`config.mk`:
```
export PLATFORM = asap7
export DESIGN_NAME = div_result_bcd_converter
export DESIGN_NICKNAME = d
export VERILOG_FILES = /design/src/rtl/div_result_bcd_converter.sv
export SDC_FILE = /design/constraint.sdc
export NUM_CORES = 1
export LEC_CHECK = 0
export BUFFER_PORTS_ARGS = -buffer_cell BUFx2_ASAP7_75t_R
export CELL_PAD_IN_SITES_DETAIL_PLACEMENT = 1
export CELL_PAD_IN_SITES_GLOBAL_PLACEMENT = 2
export CORE_MARGIN = 2.5
export CORE_UTILIZATION = 42
export CORNER = TC
export DETAILED_ROUTE_END_ITERATION = 7
export PLACE_DENSITY = 0.85
export SETUP_SLACK_MARGIN = 20.0
export SLEW_MARGIN = 30
export SYNTH_ARGS = -nofsm -noshare
export SYNTH_HDL_FRONTEND = slang
export SYNTH_SLANG_ARGS = --single-unit
export TNS_END_PERCENT = 5
```
`constraint.sdc`:
```
# times in ps, capacitances in fF
create_clock -name clk -period 600 [get_ports clk]
set_input_delay 120 -clock clk [delete_from_list [all_inputs] [get_ports clk]]
set_output_delay 120 -clock clk [all_outputs]
set_load 0.5 [all_outputs]
```
`src/rtl/div_result_bcd_converter.sv`:
```
// div_result_bcd_converter: converts a divider quotient/remainder pair to
// packed BCD using iterative double-dabble, both operands in parallel.
// One pair per transaction, valid/ready on both sides.
module div_result_bcd_converter #(
  parameter int unsigned WIDTH  = 32,
  parameter int unsigned DIGITS = 10
) (
  input  logic                  clk,
  input  logic                  rst,
  input  logic                  in_valid,
  output logic                  in_ready,
  input  logic [WIDTH-1:0]      quation,
  input  logic [WIDTH-1:0]      remainder,
  output logic                  out_valid,
  input  logic                  out_ready,
  output logic [4*DIGITS-1:0]   quo_bcd,
  output logic [4*DIGITS-1:0]   rem_bcd,
  output logic                  busy
);

  localparam int unsigned BCDW = 4 * DIGITS;
  localparam int unsigned CNTW = $clog2(WIDTH + 1);
  localparam logic [CNTW-1:0] LAST_CNT = CNTW'(WIDTH - 1);

  typedef enum logic [1:0] {
    IDLE  = 2'd0,
    SHIFT = 2'd1,
    DONE  = 2'd2
  } state_t;

  state_t state, state_n;

  logic [CNTW-1:0]  cnt;
  logic [WIDTH-1:0] quo_bin, rem_bin;
  logic [BCDW-1:0]  quo_acc, rem_acc;

  logic [WIDTH-1:0] quo_bin_n, rem_bin_n;
  logic [BCDW-1:0]  quo_adj, rem_adj;
  logic [BCDW-1:0]  quo_acc_n, rem_acc_n;

  logic accept;
  logic last_shift;

  // Add 3 to every BCD digit that is 5 or more, so the following shift
  // carries correctly into the next decimal digit.
  function automatic logic [BCDW-1:0] add3(input logic [BCDW-1:0] v);
    logic [BCDW-1:0] r;
    r = v;
    for (int i = 0; i < int'(DIGITS); i++) begin
      if (v[4*i +: 4] >= 4'd5) begin
        r[4*i +: 4] = v[4*i +: 4] + 4'd3;
      end
    end
    return r;
  endfunction

  // Ready only while idle and never while reset is asserted.
  assign in_ready   = (state == IDLE) && !rst;
  assign accept     = (state == IDLE) && in_valid;
  assign last_shift = (state == SHIFT) && (cnt == LAST_CNT);

  // One double-dabble step for both operands: correct, then shift {bcd,bin} left.
  always_comb begin
    quo_adj   = add3(quo_acc);
    rem_adj   = add3(rem_acc);
    quo_acc_n = {quo_adj[BCDW-2:0], quo_bin[WIDTH-1]};
    rem_acc_n = {rem_adj[BCDW-2:0], rem_bin[WIDTH-1]};
    quo_bin_n = {quo_bin[WIDTH-2:0], 1'b0};
    rem_bin_n = {rem_bin[WIDTH-2:0], 1'b0};
  end

  // State register.
  always_ff @(posedge clk) begin
    if (rst) begin
      state <= IDLE;
    end else begin
      state <= state_n;
    end
  end

  // Next-state logic.
  always_comb begin
    state_n = state;
    case (state)
      IDLE: begin
        if (in_valid) begin
          state_n = SHIFT;
        end
      end
      SHIFT: begin
        if (cnt == LAST_CNT) begin
          state_n = DONE;
        end
      end
      DONE: begin
        if (out_ready) begin
          state_n = IDLE;
        end
      end
      default: state_n = IDLE;
    endcase
  end

  // Registered status flags, aligned with the state they describe.
  always_ff @(posedge clk) begin
    if (rst) begin
      out_valid <= 1'b0;
      busy      <= 1'b0;
    end else begin
      out_valid <= (state_n == DONE);
      busy      <= (state_n == SHIFT);
    end
  end

  // Shift counter: cleared on accept, advanced once per shift edge.
  always_ff @(posedge clk) begin
    if (rst) begin
      cnt <= '0;
    end else if (accept) begin
      cnt <= '0;
    end else if (state == SHIFT) begin
      cnt <= cnt + CNTW'(1);
    end
  end

  // Binary shifters and BCD accumulators.
  always_ff @(posedge clk) begin
    if (rst) begin
      quo_bin <= '0;
      rem_bin <= '0;
      quo_acc <= '0;
      rem_acc <= '0;
    end else if (accept) begin
      quo_bin <= quation;
      rem_bin <= remainder;
      quo_acc <= '0;
      rem_acc <= '0;
    end else if (state == SHIFT) begin
      quo_bin <= quo_bin_n;
      rem_bin <= rem_bin_n;
      quo_acc <= quo_acc_n;
      rem_acc <= rem_acc_n;
    end
  end

  // Result registers: written only by the final shift, held otherwise.
  always_ff @(posedge clk) begin
    if (rst) begin
      quo_bcd <= '0;
      rem_bcd <= '0;
    end else if (last_shift) begin
      quo_bcd <= quo_acc_n;
      rem_bcd <= rem_acc_n;
    end
  end

endmodule

```
; ---- Word-level counts from Yosys, hierarchy flattened
; Index checks and enable logic that the tools add are counted.
[word_totals]
register_bits = 234
in_bits = 68
output_inout_bits = 83
wordCells = 91
[op_classes]
n_addsub = 21
order_cmp = 20
eq_ne = 5
mux = 28
reduce_logical = 7
[ops]
columns = op, count
row1 = two-way mux 32 bit, 4
row2 = >= comparator 4 x 3 -> 1 bit (second input constant), 20
row3 = adder 4 x 2 -> 4 bit (second input constant), 18
row4 = two-way mux 4 bit, 18
row5 = adder 3 x 2 -> 3 bit (second input constant), 2
row6 = adder 6 x 1 -> 6 bit (second input constant), 1
row7 = equality test 6 x 5 -> 1 bit (second input constant), 1
row8 = two-way mux 2 bit, 3
row9 = two-way mux 3 bit, 2
row10 = one-hot mux 2 bit (3 select lines), 1
row11 = equality test 2 x 1 -> 1 bit (second input constant), 2
row12 = equality test 2 bit (second input constant), 2
row13 = logical AND 1 bit, 3
row14 = zero test 2 bit, 1
row15 = nonzero test 2 bit, 1
row16 = OR reduction 2 bit, 1
row17 = zero test 1 bit, 1

; ---- Longest topological paths before layout
; Gate-level depths: netlist of run 1.
[depth]
ltp_word = 4
mapped_depth = 7

; ---- Worst setup path before layout of run 1
; No wires, ideal clock.
[synth_timing]
path_kind = input -> output
startpoint = input rst
endpoint = output in_ready
t_arrival_ps = 232.6
setup_slack_ps = 247.4
stages = 4
path_cell_list = BUFx2 -> INVx1 -> BUFx2 -> AND3x1
[synth_via]
elab_chain_len = 2
[synth_lines]
columns = item, line_no
row1 = "start, declared", 9  ; input logic rst,
row2 = zero test 1 bit, 58  ; assign in_ready = (state == IDLE) && !rst;
row3 = logical AND 1 bit, 58
row4 = "end, declared", 11  ; output logic in_ready,
; Every way passes these cells.

; ---- Worst setup path in the final report of run 1
[layout_timing]
startpoint = register state[1]
endpoint = output in_ready
[layout_via]
elab_chain_len = 2
[layout_lines]
columns = item, line_no
row1 = "start, declared", 31  ; state_t state, state_n;
row2 = "start signal, assigned", 77  ; state <= state_n;
row3 = zero test 2 bit, 58
row4 = logical AND 1 bit, 58
; Every way passes these cells.

==> results of run 1 <==
==> cell usage in the layout (no fill, tap or decap), types with 2 or more instances in the layout <==
cell type	count
DFFHQNx1_ASAP7_75t_R	231
INVx1_ASAP7_75t_R	165
BUFx2_ASAP7_75t_R	154
OA211x2_ASAP7_75t_R	104
NOR2x1_ASAP7_75t_R	103
AO21x1_ASAP7_75t_R	101
NAND2x1_ASAP7_75t_R	86
OA21x2_ASAP7_75t_R	81
OAI21x1_ASAP7_75t_R	62
AO32x1_ASAP7_75t_R	62
AND2x2_ASAP7_75t_R	39
BUFx8_ASAP7_75t_R	26
OR3x1_ASAP7_75t_R	22
AOI211x1_ASAP7_75t_R	20
AOI221x1_ASAP7_75t_R	20
XOR2x2_ASAP7_75t_R	19
AO22x2_ASAP7_75t_R	18
BUFx4f_ASAP7_75t_R	10
BUFx3_ASAP7_75t_R	10
AND3x1_ASAP7_75t_R	5
BUFx10_ASAP7_75t_R	4
AOI21x1_ASAP7_75t_R	3
INVx3_ASAP7_75t_R	3
BUFx4_ASAP7_75t_R	3
NAND3x1_ASAP7_75t_R	2
INVx2_ASAP7_75t_R	2
BUFx6f_ASAP7_75t_R	2
==> registers in the layout (all words and copies together) (netlist names) <==
register and flops:
quo_acc 40, quo_bcd 40, state 1, rem_bin 32, cnt 6, quo_bin 32
rem_bcd 40, busy 1, rem_acc 40
==> worst min-delay path by stage <==
| stage | from | cells past startpoint | end |
|---|---|---|---|
| 2_1_floorplan | quo_bcd[1]$_SDFFE_PP0P_ | 1 | quo_bcd[1]$_SDFFE_PP0P_ |
| 3_3_place_gp | quo_bcd[9]$_SDFFE_PP0P_ | 1 | quo_bcd[9]$_SDFFE_PP0P_ |
| 3_5_place_dp | quo_bcd[21]$_SDFFE_PP0P_ | 1 | quo_bcd[21]$_SDFFE_PP0P_ |
| 4_1_cts | remainder[0] | 3 | rem_bin[0]$_SDFFE_PP0P_ |
| 5_1_grt | remainder[0] | 3 | rem_bin[0]$_SDFFE_PP0P_ |
| 6_report | remainder[0] | 3 | rem_bin[0]$_SDFFE_PP0P_ |
==> final cells by class <==
type / instances / area [um^2]
fill: 2468 / 206
multi-input combinational: 755 / 80.9
sequential: 232 / 67.7
timing repair buffer: 163 / 12.3
inverter: 168 / 7.41
clock buffer: 46 / 6.93
tap: 144 / 4.20
clock inverter: 2 / 0.146
==> tightest hold or removal path: cells and delay by family <==
family | cells | cell delay [ps]
AND/OR/NAND/NOR | 1 | 13
buffers and inverters | 1 | 17
AO/OA/AOI/OAI | 1 | 10
==> routing by layer <==
metal  vias up  part of all wire (%)  GRT usage [%]
M1        4515                     -              -
M2        6382                    41           16.3
M3         451                    45           13.2
M4         120                    11           3.49
M5           0                   3.6           1.62
M6           0                     0              0
M7           -                     0              0
==> stage by stage <==
step / setup slack [ps] / hold WS, ps
5_1_grt: 91.6 / 39.6
4_1_cts: 102 / 42.4
6_report: 114 / 47.8
2_1_floorplan: 247 / 55.6
3_5_place_dp: 202 / 58.3
3_3_place_gp: 207 / 58.1
==> logic make-up after synthesis <==
family                    synth area share, %
AOI/OAI and AO/OA                        32.7
buffers and inverters                    10.7
and+or+nand+nor                          14.1
DFF                                      40.6
xor gates and xnor gates                 1.93
==> where the power goes <==
part	switching, mW	total [mW]	internal, mW	leakage (nW)
clock network	0.166	0.380	0.213	9.28
registers	0.0227	0.506	0.484	51.4
logic	0.0675	0.124	0.0563	107
==> impl_metrics.toml, run 1 <==
[critical_path]
cell_count_along_the_critical_path = 3
regToRegStartpoint = "busy$_SDFF_PP0_"
rrSetupSlack_ps = 137
worst_ep_arrival_time_ps = 366
worstSetupStartpointType = "flip-flop"
reg2regPathDepth = 5
worst-endpoint-required_ps = 480
critPathKind = "flip-flop to primary output"
cp_slowest_stage_delay_ps = 118
critPathCaptureType = "primary output"
timing.rr.end = "rem_bcd[9]$_SDFFE_PP0P_"
critical_path_peak_fanout = 51
crit_chain = "BUFx3, AND3x1, BUFx2"
worst_setup_path_startpoint = "state[1]$_SDFF_PP0_"
crit_slowest_cell = "DFFHQNx2_ASAP7_75t_R"
critPathBufInv = 2
capturing_element_of_the_worst_setup_path = "in_ready"
critical-path-top-delay-family = "flip-flops"

[placement]
post_dp_cell_area_um2 = 173
io_buffers = 150
gp_congestion = 0.522
dp_hpwl_mm = 2.48
place_inst = 1462

[detailed_routing]
drt_first_pass_iters = 4
post_drt_wl_per_cell_um = 2.48
m4WireLength_um = 413
drc_markers = 0
drt-vias-per-instance = 7.59
detailroute.wirelength.m3_mm = 1.68
postRouteAntennaNets = 0
drt-total-wl_mm = 3.75
m2Wirelength_mm = 1.53
drt_iter0_markers = 299
detailroute.via_count = 11500

[outcome]
status = "completed"

[logic_synthesis]
most_frequently_used_cell_type_in_the_post_synthesis_netlist = "DFFHQNx1_ASAP7_75t_R"
synth-warning-count = 1
synth_fp_nets = 1356
netlist_top_cells_area = "DFFHQNx1_ASAP7_75t_R, OA211x2_ASAP7_75t_R, NOR2x1_ASAP7_75t_R, AO21x1_ASAP7_75t_R, OA21x2_ASAP7_75t_R"
post_synth_inst_count = 1288
synth.yosys.seq_area_share_pct = 40.6
total_of_flip_flops_plus_latches_after_synthesis = 232
post_synth_top_cells = "DFFHQNx1_ASAP7_75t_R, INVx1_ASAP7_75t_R, BUFx2_ASAP7_75t_R"
netlist.top_cell.by_area = "DFFHQNx1_ASAP7_75t_R"
syn_area_um2 = 166
synth.avg_cell_area_um2 = 0.129
synth.top_cell.area_share_pct = 40.6
ys_types = 30
synth_top_flop_cell = "DFFHQNx1_ASAP7_75t_R"
asyncSetResetFlopFracSynth_pct = 0

[finish]
num_antenna_cells = 0
utilization_pct = 46.6
design.final.nets = 1417
final_cell_area_um2 = 180
layout-drive-gt1-share_pct = 35.2
areaGrowthSynthToFinish_pct = 7.91
stdcell_count = 1510

[clock_network]
post_cts.resized_instances = 0
tritoncts = "done"
cts_made_buffers = 29
worst_skew_pair.late_latency_ps = 100
h_tree_depth = 1
clockBufferDepth = 3
cts_hold_buf = 0
cts.clk_slew.worst_paths_ps = 16
clock_tree.root_cell = "BUFx4_ASAP7_75t_R"
cts.sink_count = 232
postCtsSetupRepairBufs = 0

[global_route]
overall_global_routing_usage_pct = 7.08
maximum_number_of_pins_on_one_net_before_global_route_repair = 87
grt-ovfl-total = 0
grt_pass1_vias = 10800
grt_first_pass_wirelength_mm = 5.85

[floorplanning]
std_cell_rows = 72
design.die.area_um2 = 620
starting_density_of_the_core_pct = 43.2
count_of_pins_on_the_block_boundary = 151
die_height_um = 24.9
die_w_um = 24.9
design.core.area_um2 = 385

[flow_run]
number_of_maximum_capacitance_violations = 0

[sta]
timing_worst_slew_pin_value_ps = 229
post-route-min-period_ps = 486
finalSetupViolCount = 0
timing_max_transition_violations_final = 0
fin_skew_ps = 7.09
fin_tns_setup_ps = 0
slew_headroom_pct = 28.5
final_min_period_over_clock_period_pct = 81.0
maxClockFrequency_mhz = 2060
hold_viol_final = 0
setup_repair_after_global_routing_missed_its_margin = "false"

[pwr]
ir_worst_vdd_mv = 1.48
cellPowerDensity_nw_per_um2 = 5620
report.power.total_mw = 1.01
power_leakage_nw = 168

[hold_path]
min_path_type = "input pin to flip-flop"
Power figures use the tool's default switching activity.
==> inputs of run 2 (changes only) <==
- CORE_UTILIZATION: 42 -> 35
- PLACE_DENSITY: 0.85 -> 0.75
- clock period: 600 -> 430 ps (I/O delays scaled with it)
==> run 2 against run 1 <==
Final cell count is essentially flat. Global-route usage is 0.75 points lower. Total power grew 36%. Clock skew grew 1.5 ps. Sequential cell count stayed put. Count of clock-buffer cells in the layout down 24. Hold slack worse by 24 ps.
==> impl_metrics.toml, run 2 (synthesized netlist as in run 1, its figures left out) <==
[critical_path]
worst_ep_arrival_time_ps = 300
regToRegStartpoint = "busy$_SDFF_PP0_"
critPathKind = "flip-flop to primary output"
timing.rr.end = "rem_bcd[21]$_SDFFE_PP0P_"
crit_slowest_cell = "DFFHQNx1_ASAP7_75t_R"
cp_slowest_stage_delay_ps = 71
crit_chain = "INVx3, BUFx6f, BUFx2"
worst-endpoint-required_ps = 344
cell_count_along_the_critical_path = 3
critical_path_peak_fanout = 69
rrSetupSlack_ps = 62
critPathBufInv = 3
reg2regPathDepth = 5
worstSetupStartpointType = "flip-flop"
critPathCaptureType = "primary output"
critical-path-top-delay-family = "buffers and inverters"

[sta]
setup_repair_after_global_routing_missed_its_margin = "false"
fin_tns_setup_ps = 0
finalSetupViolCount = 0
maxClockFrequency_mhz = 2590
fin_skew_ps = 8.63
timing_worst_slew_pin_value_ps = 207
setup_slack_after_layout_ps = 43.6
post-route-min-period_ps = 386
final_min_period_over_clock_period_pct = 89.9
slew_headroom_pct = 35.3
timing_max_transition_violations_final = 0
hold_viol_final = 0
timing.hold.ws_ps = 24.3

[floorplanning]
die_height_um = 26.8
count_of_pins_on_the_block_boundary = 151
design.die.area_um2 = 719
design.core.area_um2 = 470
starting_density_of_the_core_pct = 35.4
die_w_um = 26.8
std_cell_rows = 80

[clock_network]
worst_skew_pair.late_latency_ps = 86
clock_tree.root_cell = "BUFx8_ASAP7_75t_R"
h_tree_depth = 1
cts_made_buffers = 15
postCtsSetupRepairBufs = 0
cts.clk_slew.worst_paths_ps = 16
tritoncts = "done"
clockBufferDepth = 3
cts.sink_count = 232

[pwr]
netsw_mw = 0.364
share_clk_of_total_power_pct = 35.7
report.power.total_mw = 1.37
internal_power_summed_over_all_cells_mw = 1.01
seq_pwr_share_pct = 51.5
ir_worst_vdd_mv = 3.35
switching_fraction_of_total_power_pct = 26.6
cellPowerDensity_nw_per_um2 = 7650
power.share.combinational_pct = 12.8
power_leakage_nw = 168

[detailed_routing]
drt_first_pass_iters = 4
postRouteAntennaNets = 0
drt-total-wl_mm = 3.95
drc_markers = 0
drt-vias-per-instance = 7.45
drt_iter0_markers = 243
post_drt_wl_per_cell_um = 2.62
detailroute.via_count = 11200

[global_route]
grt-ovfl-total = 0
maximum_number_of_pins_on_one_net_before_global_route_repair = 87
overall_global_routing_usage_pct = 6.33
grt_first_pass_wirelength_mm = 6.04
grt_pass1_vias = 10600

[placement]
place_inst = 1483
io_buffers = 150
gp_congestion = 0.529
dp_hpwl_mm = 2.60
post_dp_cell_area_um2 = 173
dpl_worst_slack_ps = 108

[finish]
final_common_cell = "DFFHQNx1_ASAP7_75t_R"
design.final.nets = 1408
layout.cells.most_common_list = "DFFHQNx1_ASAP7_75t_R, INVx1_ASAP7_75t_R, BUFx2_ASAP7_75t_R, OA211x2_ASAP7_75t_R, NOR2x1_ASAP7_75t_R"
layout-drive-gt1-share_pct = 34.4
utilization_pct = 38.1
areaGrowthSynthToFinish_pct = 7.60
stdcell_count = 1509
num_antenna_cells = 0
final_cell_area_um2 = 179

[flow_run]
number_of_maximum_capacitance_violations = 0

[hold_path]
min_path_type = "input pin to flip-flop"
min-delay-start = "rst"
worst_hold_end = "state[1]$_SDFF_PP0_"
worst_hold_path.num_cells = 2

[outcome]
status = "completed"
-- run 2: cell types whose count changed in the layout (fill, tap and decap cells not counted) --
cell,delta
BUFx16f_ASAP7_75t_R,+12
BUFx10_ASAP7_75t_R,-3
INVx8_ASAP7_75t_R,+1
INVx5_ASAP7_75t_R,+1
BUFx8_ASAP7_75t_R,-23
BUFx6f_ASAP7_75t_R,+3
BUFx4_ASAP7_75t_R,-3
INVx3_ASAP7_75t_R,+1
BUFx4f_ASAP7_75t_R,-6
BUFx3_ASAP7_75t_R,+3
INVx2_ASAP7_75t_R,-1
BUFx2_ASAP7_75t_R,-2
-- run 2: how the worst max path moves through the flow --
stage                                          end            start
after global routing                          busy  busy$_SDFF_PP0_
after global placement    rem_bcd[20]$_SDFFE_PP0P_              rst
after floorplan                           in_ready              rst
final                                         busy  busy$_SDFF_PP0_
after detailed placement  rem_bcd[16]$_SDFFE_PP0P_              rst
after CTS                                     busy  busy$_SDFF_PP0_
-- run 2: power by group through the flow --
stage                     Sequential, mW  Combinational (mW)  Clock [mW]
after CTS                          0.707               0.177       0.498
after global routing               0.706               0.186       0.516
after floorplan                    0.716               0.166           0
after detailed placement           0.727               0.176           0
final                              0.706               0.175       0.489
after global placement             0.727               0.175           0
-- run 2: timing repair --
action | in CTS | in global routing
setup endpoints to repair | 0 | 1
resized for setup | 0 | 1
hold buffers | 0 | 0
endpoints found under the hold margin | 0 | 0
-- run 2: area by class of cell --
cell class,count,area [um^2]
Multi-Input combinational cell,755,80.9
Sequential cell,232,67.7
Timing Repair Buffer,168,12.8
Clock buffer,22,5.19
Inverter,168,7.42
Fill cell,2808,291
Tap cell,160,4.67
Clock inverter,4,0.394
-- run 2: metal layers --
metal / wire length, um / share of wire, % / global-route usage [%]
M2: 1750 / 44 / 15.2
M3: 1710 / 43 / 11.5
M4: 381 / 9.7 / 3.07
M5: 110 / 2.8 / 1.18
M6: 0 / 0 / 0
M7: 0 / 0 / 0
==> inputs of run 3 (changes only) <==
==> constraint.sdc (replaced) <==
# times in ps, capacitances in fF
create_clock -name clk -period 430 [get_ports clk]
set_input_delay 43 -clock clk [delete_from_list [all_inputs] [get_ports clk]]
set_output_delay 43 -clock clk [all_outputs]
set_load 0.5 [all_outputs]
==> run 3 against run 2 <==
Critical path depth is the same. Critical path type unchanged. Sequential share of layout area shrank 1.1 points. Sequential cell count is the same. Via count grew 2.3%. First-iteration DRC count grew 19%. Final cell count grew 4.4%. Critical endpoint unchanged. Largest cell class unchanged. Utilization grew 1.1 points.
==> impl_metrics.toml, run 3 (synthesized netlist as in run 1, its figures left out) <==
[outcome]
status = "completed"

[critical_path]
crit_slowest_cell = "DFFHQNx1_ASAP7_75t_R"
worst_ep_arrival_time_ps = 296
crit_chain = "INVx2, BUFx6f, BUFx2"
critPathKind = "flip-flop to primary output"
cp_slowest_stage_delay_ps = 68
critical_path_peak_fanout = 86
rrSetupSlack_ps = 92
critPathCaptureType = "primary output"
worst-endpoint-required_ps = 387
worstSetupStartpointType = "flip-flop"

[finish]
final_common_cell = "DFFHQNx1_ASAP7_75t_R"
layout-drive-gt1-share_pct = 37.5
layout.cells.most_common_list = "DFFHQNx1_ASAP7_75t_R, BUFx2_ASAP7_75t_R, INVx1_ASAP7_75t_R, OA211x2_ASAP7_75t_R, NOR2x1_ASAP7_75t_R"
areaGrowthSynthToFinish_pct = 10.7
num_antenna_cells = 0
design.final.nets = 1474

[detailed_routing]
detailroute.via_count = 11500
m4WireLength_um = 334
drc_markers = 0
drt-vias-per-instance = 7.31
postRouteAntennaNets = 0
drt_iter0_markers = 290
drt-total-wl_mm = 3.98
detailroute.wirelength.m3_mm = 1.79
drt_first_pass_iters = 4
post_drt_wl_per_cell_um = 2.53
m2Wirelength_mm = 1.76

[floorplanning]
die_w_um = 26.8
starting_density_of_the_core_pct = 35.4
design.core.area_um2 = 470
count_of_pins_on_the_block_boundary = 151
std_cell_rows = 80
die_height_um = 26.8
design.die.area_um2 = 719

[clock_network]
cts_made_buffers = 15
postCtsSetupRepairBufs = 0
clock_tree.root_cell = "BUFx8_ASAP7_75t_R"
h_tree_depth = 1
worst_skew_pair.late_latency_ps = 86
clockBufferDepth = 3
cts_hold_buf = 69
cts.clk_slew.worst_paths_ps = 16
post_cts.resized_instances = 0
cts.sink_count = 232
tritoncts = "done"

[placement]
dp_hpwl_mm = 2.55
dpl_worst_slack_ps = 91.6
io_buffers = 150
gp_congestion = 0.529

[global_route]
global_route.usage.m3_pct = 11.9
grt-ovfl-total = 0
grt_pass1_vias = 10900
globalRoutem4Util_pct = 2.66
top_usage_layer = "M2"
maximum_number_of_pins_on_one_net_before_global_route_repair = 88
m2_usage_pct = 15.4
grt_first_pass_wirelength_mm = 6.13
overall_global_routing_usage_pct = 6.37

[sta]
fin_skew_ps = 8.18
timing_worst_slew_pin_value_ps = 186
finalSetupViolCount = 0
setup_repair_after_global_routing_missed_its_margin = "false"
post-route-min-period_ps = 339
final_min_period_over_clock_period_pct = 78.7
maxClockFrequency_mhz = 2950
slew_headroom_pct = 42.0
hold_viol_final = 0
timing_max_transition_violations_final = 0
fin_tns_setup_ps = 0
setup_slack_after_layout_ps = 91.5

[pwr]
seq_pwr_share_pct = 50.6
switching_fraction_of_total_power_pct = 26.0
internal_power_summed_over_all_cells_mw = 1.03
power.share.combinational_pct = 13.3
cellPowerDensity_nw_per_um2 = 7580
share_clk_of_total_power_pct = 36.1
power_leakage_nw = 173
ir_worst_vdd_mv = 3.65
netsw_mw = 0.364

[flow_run]
number_of_maximum_capacitance_violations = 0

[hold_path]
min_path_type = "input pin to flip-flop"
-- run 3: cell count changes in the layout (fill, tap and decap cells not counted), sizes merged --
cell / before / now
BUF: 190 / 259
INV: 172 / 169
-- run 3: path summary, 6_finish.rpt --
kind | start | endpoint | cells after the start
max | busy$_SDFF_PP0_ | busy | 3
min | remainder[31] | rem_bin[31]$_SDFFE_PP0P_ | 3
max reg2reg | busy$_SDFF_PP0_ | rem_bin[5]$_SDFFE_PP0P_ | 6
min reg2reg | quo_bcd[5]$_SDFFE_PP0P_ | quo_bcd[5]$_SDFFE_PP0P_ | 1
-- run 3: metrics by stage --
stage / instance area, um^2 / instances / hold slack, ps / utilization [%] / power, mW
2_1_floorplan: 166 / 1288 / 53.0 / - / 0.882
3_3_place_gp: 173 / 1480 / 58.0 / 36.9 / 0.902
3_5_place_dp: 173 / 1480 / 58.6 / 36.9 / 0.903
4_1_cts: 184 / 1575 / 0.210 / 39.2 / 1.41
5_1_grt: 184 / 1575 / 0.582 / 39.2 / 1.43
6_report: 184 / 1575 / 4.17 / 39.2 / 1.40
-- run 3: critical path, delay by kind of cell (launching register included) --
family                 cells  cell delay [ps]
flip-flops                 1               68
buffers and inverters      3              107
-- run 3: power by group through the flow --
stage                     Combinational, mW  Clock [mW]  Sequential (mW)
after floorplan                       0.166           0            0.716
after global placement                0.175           0            0.727
after detailed placement              0.176           0            0.727
after CTS                             0.188       0.511            0.707
after global routing                  0.197       0.529            0.706
final                                 0.186       0.504            0.706
-- run 3: cell type report --
type	count	area (um^2)
clock inverters	1	0.146
clock buffers	25	5.67
multi-input cells	755	80.9
flip-flops and latches	232	67.7
inverters	168	7.41
well taps	160	4.67
repair buffers	234	17.7
fillers	2798	286
-- run 3: per-layer routing --
| metal | share of wire (%) | up-vias |
|---|---|---|
| M1 | - | 4621 |
| M2 | 44 | 6379 |
| M3 | 45 | 417 |
| M4 | 8.4 | 94 |
| M5 | 2.5 | 0 |
| M6 | 0 | 0 |
| M7 | 0 | - |
